File: src/rtl/h80_clock_ctrl.sv
// h80_clock_ctrl: button debounce, short/long press classification and run/step CPU clock enable
module h80_clock_ctrl #(
    parameter int NUM_BUTTONS     = 2,
    parameter int TICK_DIV        = 65536,
    parameter int DEBOUNCE_TICKS  = 41,
    parameter int LONGPRESS_TICKS = 824,
    parameter int RATE_BITS       = 5,
    parameter bit AUTORUN_INIT    = 1'b1
) (
    input  logic                   i_sysclk,
    input  logic                   i_reset,
    input  logic [NUM_BUTTONS-1:0] i_btn,
    input  logic [RATE_BITS-1:0]   i_rate_sel,
    input  logic                   i_halt_req,
    output logic [NUM_BUTTONS-1:0] o_btn_level,
    output logic [NUM_BUTTONS-1:0] o_btn_short,
    output logic [NUM_BUTTONS-1:0] o_btn_long,
    output logic                   o_autorun,
    output logic                   o_cpu_ce,
    output logic [31:0]            o_ce_count
);
    localparam int PW = (TICK_DIV > 1) ? $clog2(TICK_DIV) : 1;
    localparam int DW = $clog2(DEBOUNCE_TICKS + 1);
    localparam int HW = $clog2(LONGPRESS_TICKS + 1);
    localparam logic [PW-1:0] PRESC_LAST = PW'(TICK_DIV - 1);
    localparam logic [DW-1:0] DEB_LAST   = DW'(DEBOUNCE_TICKS - 1);
    localparam logic [HW-1:0] HOLD_MAX   = HW'(LONGPRESS_TICKS);

    logic [PW-1:0]          r_presc;
    logic                   w_tick;
    logic [NUM_BUTTONS-1:0] r_sync1;
    logic [NUM_BUTTONS-1:0] r_sync2;
    logic                   r_autorun;
    logic                   r_cpu_ce;
    logic [31:0]            r_rate;
    logic [31:0]            r_ce_count;
    logic [31:0]            w_sel;
    logic [31:0]            w_mask;
    logic                   w_rate_hit;

    assign w_tick = (r_presc == PRESC_LAST);

    // Free-running prescaler producing the one-cycle debounce sample tick
    always_ff @(posedge i_sysclk or posedge i_reset) begin
        if (i_reset) r_presc <= '0;
        else         r_presc <= w_tick ? '0 : r_presc + PW'(1);
    end

    // Two-flop synchronizer for the asynchronous button inputs
    always_ff @(posedge i_sysclk or posedge i_reset) begin
        if (i_reset) begin
            r_sync1 <= '0;
            r_sync2 <= '0;
        end else begin
            r_sync1 <= i_btn;
            r_sync2 <= r_sync1;
        end
    end

    genvar g;
    generate
        for (g = 0; g < NUM_BUTTONS; g++) begin : g_btn
            logic [DW-1:0] r_dcnt;
            logic [HW-1:0] r_hold;
            logic          r_level;
            logic          r_level_d;
            logic          r_at_max;
            logic          r_short;
            logic          r_long;
            logic          w_differ;
            logic          w_flip;
            logic          w_at_max;

            assign w_differ = r_sync2[g] ^ r_level;
            assign w_flip   = w_tick & w_differ & (r_dcnt == DEB_LAST);
            assign w_at_max = (r_hold == HOLD_MAX);

            // Debounce: the level flips on the DEBOUNCE_TICKS-th consecutive disagreeing tick
            always_ff @(posedge i_sysclk or posedge i_reset) begin
                if (i_reset) begin
                    r_dcnt  <= '0;
                    r_level <= 1'b0;
                end else if (w_tick) begin
                    r_dcnt  <= (!w_differ || w_flip) ? '0 : r_dcnt + DW'(1);
                    r_level <= r_level ^ w_flip;
                end
            end

            // Saturating hold counter; it still holds the press length in the cycle after release
            always_ff @(posedge i_sysclk or posedge i_reset) begin
                if (i_reset) begin
                    r_hold    <= '0;
                    r_at_max  <= 1'b0;
                    r_level_d <= 1'b0;
                    r_short   <= 1'b0;
                    r_long    <= 1'b0;
                end else begin
                    r_hold    <= !r_level ? '0 : (w_tick && !w_at_max) ? r_hold + HW'(1) : r_hold;
                    r_at_max  <= w_at_max;
                    r_long    <= w_at_max & ~r_at_max;
                    r_level_d <= r_level;
                    r_short   <= r_level_d & ~r_level & ~w_at_max;
                end
            end

            assign o_btn_level[g] = r_level;
            assign o_btn_short[g] = r_short;
            assign o_btn_long[g]  = r_long;
        end
    endgenerate

    assign w_sel      = 32'(i_rate_sel);
    assign w_mask     = (w_sel > 32'd31) ? 32'h7FFF_FFFF : ((32'd1 << w_sel[4:0]) - 32'd1);
    assign w_rate_hit = ((r_rate & w_mask) == w_mask);

    // Run control: autorun toggle with halt priority, rate counter, clock enable and its counter
    always_ff @(posedge i_sysclk or posedge i_reset) begin
        if (i_reset) begin
            r_autorun  <= AUTORUN_INIT;
            r_rate     <= '0;
            r_cpu_ce   <= 1'b0;
            r_ce_count <= '0;
        end else begin
            r_autorun  <= i_halt_req ? 1'b0 : r_autorun ^ o_btn_long[0];
            r_rate     <= r_autorun ? r_rate + 32'd1 : 32'd0;
            r_cpu_ce   <= ~i_halt_req & (r_autorun ? w_rate_hit : o_btn_short[0]);
            r_ce_count <= r_ce_count + 32'(r_cpu_ce);
        end
    end

    assign o_autorun  = r_autorun;
    assign o_cpu_ce   = r_cpu_ce;
    assign o_ce_count = r_ce_count;
endmodule
File: config.mk
export PLATFORM = ihp-sg13g2
export DESIGN_NAME = h80_clock_ctrl
export DESIGN_NICKNAME = d
export VERILOG_FILES = /design/src/rtl/h80_clock_ctrl.sv
export SDC_FILE = /design/constraint.sdc
export NUM_CORES = 1
export LEC_CHECK = 0
export BUFFER_PORTS_ARGS = -buffer_cell sg13g2_buf_2
export CAP_MARGIN = 0
export CELL_PAD_IN_SITES_DETAIL_PLACEMENT = 0
export CELL_PAD_IN_SITES_GLOBAL_PLACEMENT = 1
export CORE_AREA = 20 20 299 163
export CTS_BUF_LIST = sg13g2_buf_8
export CTS_CLUSTER_SIZE = 8
export DETAILED_ROUTE_END_ITERATION = 7
export DIE_AREA = 0 0 319 183
export PLACE_DENSITY = 0.62
export SETUP_SLACK_MARGIN = 0.05
export SKIP_LAST_GASP = 1
export SYNTH_ARGS = -nofsm -noshare
export SYNTH_HDL_FRONTEND = slang
export SYNTH_SLANG_ARGS = --single-unit
File: constraint.sdc
create_clock -name i_sysclk -period 3.3 [get_ports i_sysclk]
set_input_delay 0.33 -clock i_sysclk [delete_from_list [all_inputs] [get_ports i_sysclk]]
set_output_delay 0.33 -clock i_sysclk [all_outputs]
set_load 0.01 [all_outputs]
==> results of run 1 <==
[cell families (layout without fill, tap and decap cells)]
family,after synthesis,count (layout),share of synthesized area
xor+xnor,100,100,0.1299
compound gates,47,47,0.03960
buf+inv,60,154,0.04107
simple gates,278,278,0.2263
flops,127,127,0.5567
mux,4,4,0.006494
[cell usage in the layout, fill, tap and decap left out, types with 3 or more instances in the layout]
cell and n:
dfrbpq_1 127, nand2_1 57, nor2_1 54, xnor2_1 54
buf_8 49, buf_2 49, xor2_1 46, and2_1 36
buf_1 36, nand3_1 32, o21ai_1 27, nand4_1 23
inv_1 20, a21oi_1 15, nand2b_1 14, nor2b_1 13
and4_1 12, nor3_1 11, and3_1 8, nor4_1 7
or2_1 4, mux2_1 4, nor4_2 3
[area by class of cell]
| class | count | share of cell area |
|---|---|---|
| flip-flops and latches | 127 | 0.4903 |
| clock buffers | 49 | 0.09109 |
| inverters | 19 | 0.008151 |
| repair buffers | 85 | 0.05563 |
| clock inverters | 1 | 0.0004290 |
| multi-input cells | 429 | 0.3544 |
[state kept, by name, indices dropped and copies added (netlist names), 2 cells and up]
signal,count
g_btn.r_level,2
o_ce_count,32
r_sync1,2
r_rate,31
r_sync2,2
g_btn.r_at_max,2
g_btn.r_hold,20
g_btn.r_dcnt,12
g_btn.r_short,2
g_btn.r_level_d,2
r_presc,16
g_btn.r_long,2
[cell usage after synthesis (all sizes together)]
library cell	instances
dfrbpq	127
a21o	2
inv	19
nand3b	1
and4	12
nor3	13
nand3	32
xor2	46
xnor2	54
nor2b	13
buf	41
a22oi	2
and2	36
a21oi	15
nand4	23
mux2	4
nor2	54
or2	4
nand2	57
nor4	10
a221oi	1
o21ai	27
nand2b	14
and3	9
[power by group through the flow]
| stage | clock (W) | sequential [W] | combinational, W |
|---|---|---|---|
| floorplan | 0 | 0.00211 | 0.0000284 |
| global placement | 0 | 0.00210 | 0.0000476 |
| detailed placement | 0 | 0.00210 | 0.0000482 |
| CTS | 0.00162 | 0.00208 | 0.0000487 |
| global route | 0.00169 | 0.00208 | 0.0000536 |
| finish | 0.00159 | 0.00208 | 0.0000474 |
[per-layer routing]
metal | up-vias | track usage | wire length, µm
Metal4 | 0 | 0 | 77
Metal5 | - | 0 | 0
Metal3 | 23 | 0.08065 | 9365
Metal1 | 2322 | - | -
Metal2 | 1990 | 0.09411 | 9127
[stage by stage]
step	hold WS (ns)	power [W]	instance area, µm²	util
6_report	0.1217	0.003719	12690	0.3259
5_1_grt	0.07552	0.003825	12690	0.3259
4_1_cts	0.08981	0.003747	12690	0.3259
3_5_place_dp	0.1858	0.002145	11530	0.2960
3_3_place_gp	0.1839	0.002144	11530	0.2960
2_1_floorplan	0.1836	0.002135	11180	-
[how the worst max path moves through the flow]
| stage | cells past startpoint | end |
|---|---|---|
| final | 7 | g_btn[1].r_dcnt[5] |
| after floorplan | 1 | g_btn[0].r_at_max |
| after global placement | 6 | o_ce_count[23] |
| after detailed placement | 7 | g_btn[1].r_dcnt[5] |
| after global routing | 7 | g_btn[1].r_dcnt[5] |
| after CTS | 7 | g_btn[1].r_dcnt[5] |
==> flow_summary.toml, run 1 <==
[outcome]
outcome = "finished with violations"
violations = "fanout limit"

[sta]
period_share = 0.5275
layout_setup_ws_ns = 1.559
slew_viol_final = 0
fmax_mhz = 574.5
setup_violations = 0
worst_pin_slew_ns = 0.3918
worst_slew_margin_rel = 0.8437
finClkSkew_ns = 0.005630
hold_viol = 0
rsz0062_at_grt = "false"
tns_ns = 0
min_period_ns = 1.741
drv_fanout = 1

[logic_synthesis]
yosysSeqAreaShare = 0.5567
syn_area_um2 = 11180
synth_warnings = 1
synth_area_leaders = "dfrbpq_1, xnor2_1, xor2_1"
synthesis.instances = 616
syn_area_per_cell_um2 = 18.14
syn_nets = 626
yosys.area.top_type = "dfrbpq_1"
synth_cell_types = 29
synth_top_area_frac = 0.5567
synth_seq_cells = 127

[finish]
multi_input_area_um2 = 4496
seq_area_um2 = 6222
num-fill-cells = 2519
syn_to_final_growth_pct = 13.52
final_nets = 721
drive_above_1_share = 0.1465
diodes = 0
final_cells = 710

[pwr]
power_density_nw_per_um2 = 293.1
p_sw_w = 0.0005412
ir_drop_mv = 3.069
power_frac_comb = 0.013
p_seq_frac = 0.559
clkPwrFrac = 0.428
total_leakage_power_nw = 1708
netSwitchingFraction = 0.1455
internal_power_w = 0.003176

[critical_path]
path_max_fanout = 8
critPathLaunch = "r_presc[1]"
worst_r2r_path_depth = 7
arrival_ns = 1.91
crit_slowest_cell = "nor2_1"
crit_path_cell_trace = "and4_1 > nand4_1 > nor2_1 > buf_1 > nand4_1 > xor2_1 > nor2_1"
reg2reg_to = "g_btn[1].r_dcnt[5]"
critPathTopFamily = "simple AND/OR/NAND/NOR gates"
rr_startpoint = "r_presc[1]"
crit_buf_inv = 1
start_kind = "flop"
crit_required_ns = 3.47
rrSetupSlack_ns = 1.56
crit_path_end_kind = "flop"
critical_path.max_stage_delay_ns = 0.30
path_class = "flop to flop"

[route]
num_vias = 4335
totalWireLength_mm = 18.57
route.detailed.drc = 0
detail-route-antenna-nets = 0
avgRoutedWirePerCell_um = 26.15
via_per_inst = 6.106
drt_iter0_drc = 141
first_pass_iters = 6

[clock_network]
cts_buffer_depth = 3
cts.sinks = 127
path_clk_slew_ns = 0.02
cts_max_level = 5
cts_setup_buffers = 0
clkLatencyLatePin_ns = 0.30
cts_resized = 0
cts-hold-fix-buffers = 0
cts_tree = "built"
numCtsBuffers = 49
clock-root-buffer = "buf_8"

[placement]
io_buffer_count = 49
place_congestion = 0.4690
dp.cells = 660
post-dp-hpwl_mm = 13.72
pre_cts_ws_ns = 1.546

[hold_path]
min_path_cells = 1
hold_path_end = "r_sync1[1]"
min_path_type = "primary input to flop"
hold_start = "i_btn[1]"

[floorplan]
coreArea_um2 = 38940
die_x_um = 319
dieArea_um2 = 58380
tapCellCount = 0
start_util = 0.2870
die_h_um = 183
rows = 37
io-pin-count = 50

[global_routing]
grt_max_degree = 17
grt_usage = 0.04341
grt_pass1_wl_mm = 30.22
grt_pass1_vias = 4800
antenna_found_initial = 0
overflow = 0

[flow_run]
drv_cap = 0
Note: power is estimated with default switching activity, not from simulation.
==> run 2: changes to the inputs <==
Settings changed: ABC_AREA from default to 1, CORE_AREA 20 20 299 163 to 20 20 293 160, DIE_AREA 0 0 319 183 to 0 0 313 180, PLACE_DENSITY 0.62 to 0.63.
Clock period 3.3 ns to 1.8 ns, I/O delays scaled along.
==> flow_summary.toml, run 2 <==
[sta]
fmax_mhz = 505.1
rsz0062_at_grt = "true"
finClkSkew_ns = 0.004322
period_share = 1.100
worst_pin_slew_ns = 0.2917
slew_viol_final = 0
fin_hold_ws_ns = 0.03719
layout_setup_ws_ns = -0.1798
worst_slew_margin_rel = 0.8837
drv_fanout = 1
setup_violations = 14
min_period_ns = 1.980
hold_viol = 0

[floorplan]
coreArea_um2 = 37100
io-pin-count = 50
die_x_um = 313
tapCellCount = 0
start_util = 0.2885
rows = 36
die_h_um = 180
dieArea_um2 = 56340

[route]
via_per_inst = 5.301
drt_iter0_drc = 174
num_vias = 4856
dr_wl_metal4_um = 313
avgRoutedWirePerCell_um = 20.48
first_pass_iters = 4
metal2Wirelength_mm = 11.09
wl_metal3_mm = 7.352
detail-route-antenna-nets = 0
totalWireLength_mm = 18.76
route.detailed.drc = 0

[clock_network]
path_clk_slew_ns = 0.02
cts.sinks = 127
clkLatencyLatePin_ns = 0.30
cts_tree = "built"
cts_max_level = 5
cts_buffer_depth = 3
numCtsBuffers = 49
clock-root-buffer = "buf_8"

[finish]
final_cell_mix = "buf_1, dfrbpq_1, inv_1, nor2_1, buf_2"
layout_commonest_cell = "buf_1"
num-fill-cells = 2361
syn_to_final_growth_pct = 30.98
diodes = 0
drive_above_1_share = 0.2369
final_nets = 927
largest_register_ffs = 32
final_cell_area_um2 = 14020

[global_routing]
overflow = 0
antenna_found_initial = 0
grt_pass1_vias = 4889
grt_usage = 0.04226
grt_max_degree = 17
grt_pass1_wl_mm = 29.14

[critical_path]
path_max_fanout = 2
reg2reg_to = "r_rate[3]"
rr_startpoint = "r_rate[0]"
path_class = "flop to flop"
crit_buf_inv = 20
start_kind = "flop"
crit_required_ns = 1.97
crit_slowest_cell = "dfrbpq_2"
worst_r2r_path_depth = 24
rrSetupSlack_ns = -0.18
cpMostUsedCell = "buf_1"
crit_path_cell_trace = "nand2_2 > nor2_2 > buf_1 > buf_1 > buf_1 > buf_1 > buf_1 > buf_1 > buf_1 > buf_1 > buf_1 > buf_1 > buf_1 > buf_1 > buf_1 > buf_1 > buf_1 > buf_1 > buf_1 > buf_1 > buf_1 > buf_1 > nor2_1 > nor3_1"
critPathTopFamily = "buffers and inverters"
critical_path.max_stage_delay_ns = 0.19
arrival_ns = 2.15
crit_path_end_kind = "flop"

[hold_path]
hold_start = "i_halt_req"
min_path_cells = 2
hold_path_end = "o_cpu_ce"
min_path_type = "primary input to flop"

[logic_synthesis]
synth_area_leaders = "dfrbpq_1, nor2_1, nor3_1"
yosys.area.top_type = "dfrbpq_1"
synth_common_cells = "dfrbpq_1, inv_1, nor2_1, nor3_1, nand2_1"
synthFlopType = "dfrbpq_1"
synth_most_common_cell = "dfrbpq_1"
syn_area_um2 = 10700
synthesis.instances = 649
yosysSeqAreaShare = 0.5812
synth_seq_cells = 127
synth_top_area_frac = 0.5812
syn_nets = 659
synth_warnings = 1
synth_cell_types = 27
syn_area_per_cell_um2 = 16.49

[placement]
pre_cts_ws_ns = -0.04639
placed_area_um2 = 11660
post-dp-hpwl_mm = 12.59
io_buffer_count = 49
place_congestion = 0.4531

[outcome]
outcome = "finished with violations"
violations = "fanout limit, setup timing"

[pwr]
total_leakage_power_nw = 1514
power_density_nw_per_um2 = 485.6
ir_drop_mv = 5.933

[flow_run]
drv_cap = 0
## run 2: cell types whose count changed after synthesis, sizes merged, moves of 10 or more
cell | previous run | this run
and2 | 36 | 7
nor3 | 13 | 73
nand4 | 23 | 12
a21oi | 15 | 31
nand2 | 57 | 47
xor2 | 46 | 14
buf | 41 | 17
xnor2 | 54 | 25
nor2b | 13 | 23
nor2 | 54 | 96
and4 | 12 | 0
inv | 19 | 102
## run 2: what timing repair did
item | CTS | global route
endpoints found under the hold margin | 2 | 0
setup buffers | 49 | 72
pin swaps | 13 | 27
hold buffers | 2 | 0
endpoints found under the setup margin | 28 | 56
resized for setup | 23 | 50
## run 2: area by class of cell
type / count / area, µm² / share of cell area
inverters: 102 / 595.1 / 0.04244
multi-input cells: 403 / 4046 / 0.2886
clock buffers: 49 / 1156 / 0.08243
flip-flops and latches: 127 / 6229 / 0.4442
repair buffers: 234 / 1990 / 0.1420
clock inverters: 1 / 5.443 / 0.0003882
## run 2: worst max path at each step
stage	from	end	slack [ns]	cells past startpoint
5_1_grt	r_rate[0]	r_rate[3]	-0.34	24
3_5_place_dp	o_ce_count[2]	o_ce_count[30]	-0.05	12
2_1_floorplan	o_ce_count[0]	o_ce_count[30]	-0.17	12
4_1_cts	o_ce_count[0]	o_ce_count[30]	-0.01	13
3_3_place_gp	o_ce_count[0]	o_ce_count[30]	-0.04	12
6_report	r_rate[0]	r_rate[3]	-0.18	24
## run 2: cells by family after synthesis
family | synth area share
AOI/OAI and AO/OA | 0.04712
buffers and inverters | 0.06475
DFF | 0.5812
and+or+nand+nor | 0.2541
xor gates and xnor gates | 0.05288
## run 2: through the flow
| stage | util | setup TNS, ns | instances | power [W] |
|---|---|---|---|---|
| 2_1_floorplan | - | -2.517 | 649 | 0.003894 |
| 3_3_place_gp | 0.3142 | -0.08939 | 757 | 0.003928 |
| 3_5_place_dp | 0.3142 | -0.2213 | 757 | 0.003928 |
| 4_1_cts | 0.3592 | -0.02362 | 858 | 0.006852 |
| 5_1_grt | 0.3779 | -7.179 | 916 | 0.007004 |
| 6_report | 0.3779 | -0.5314 | 916 | 0.006809 |
## run 2: power by group
group          internal [W]  switching, W   total, W
Sequential          0.00381    0.00000107    0.00381
Combinational     0.0000263     0.0000606  0.0000870
Clock               0.00199      0.000919    0.00291
Total               0.00583      0.000981    0.00681
## run 2: routing by layer
metal | part of all wire | GRT usage | vias up
Metal1 | - | - | 2730
Metal2 | 0.59 | 0.1078 | 2069
Metal3 | 0.39 | 0.06556 | 57
Metal4 | 0.017 | 0 | 0
Metal5 | 0 | 0 | -
## run 2: worst reg2reg max path: stages, from the launching register on
cell	delay, ns
dfrbpq_2	0.19
nand2_2	0.06
nor2_2	0.10
buf_1	0.09
buf_1	0.06
buf_1	0.06
buf_1	0.06
buf_1	0.07
buf_1	0.07
buf_1	0.07
buf_1	0.07
buf_1	0.07
buf_1	0.06
buf_1	0.06
buf_1	0.07
buf_1	0.07
buf_1	0.07
buf_1	0.07
buf_1	0.08
buf_1	0.08
buf_1	0.06
buf_1	0.07
buf_1	0.08
nor2_1	0.03
nor3_1	0.08
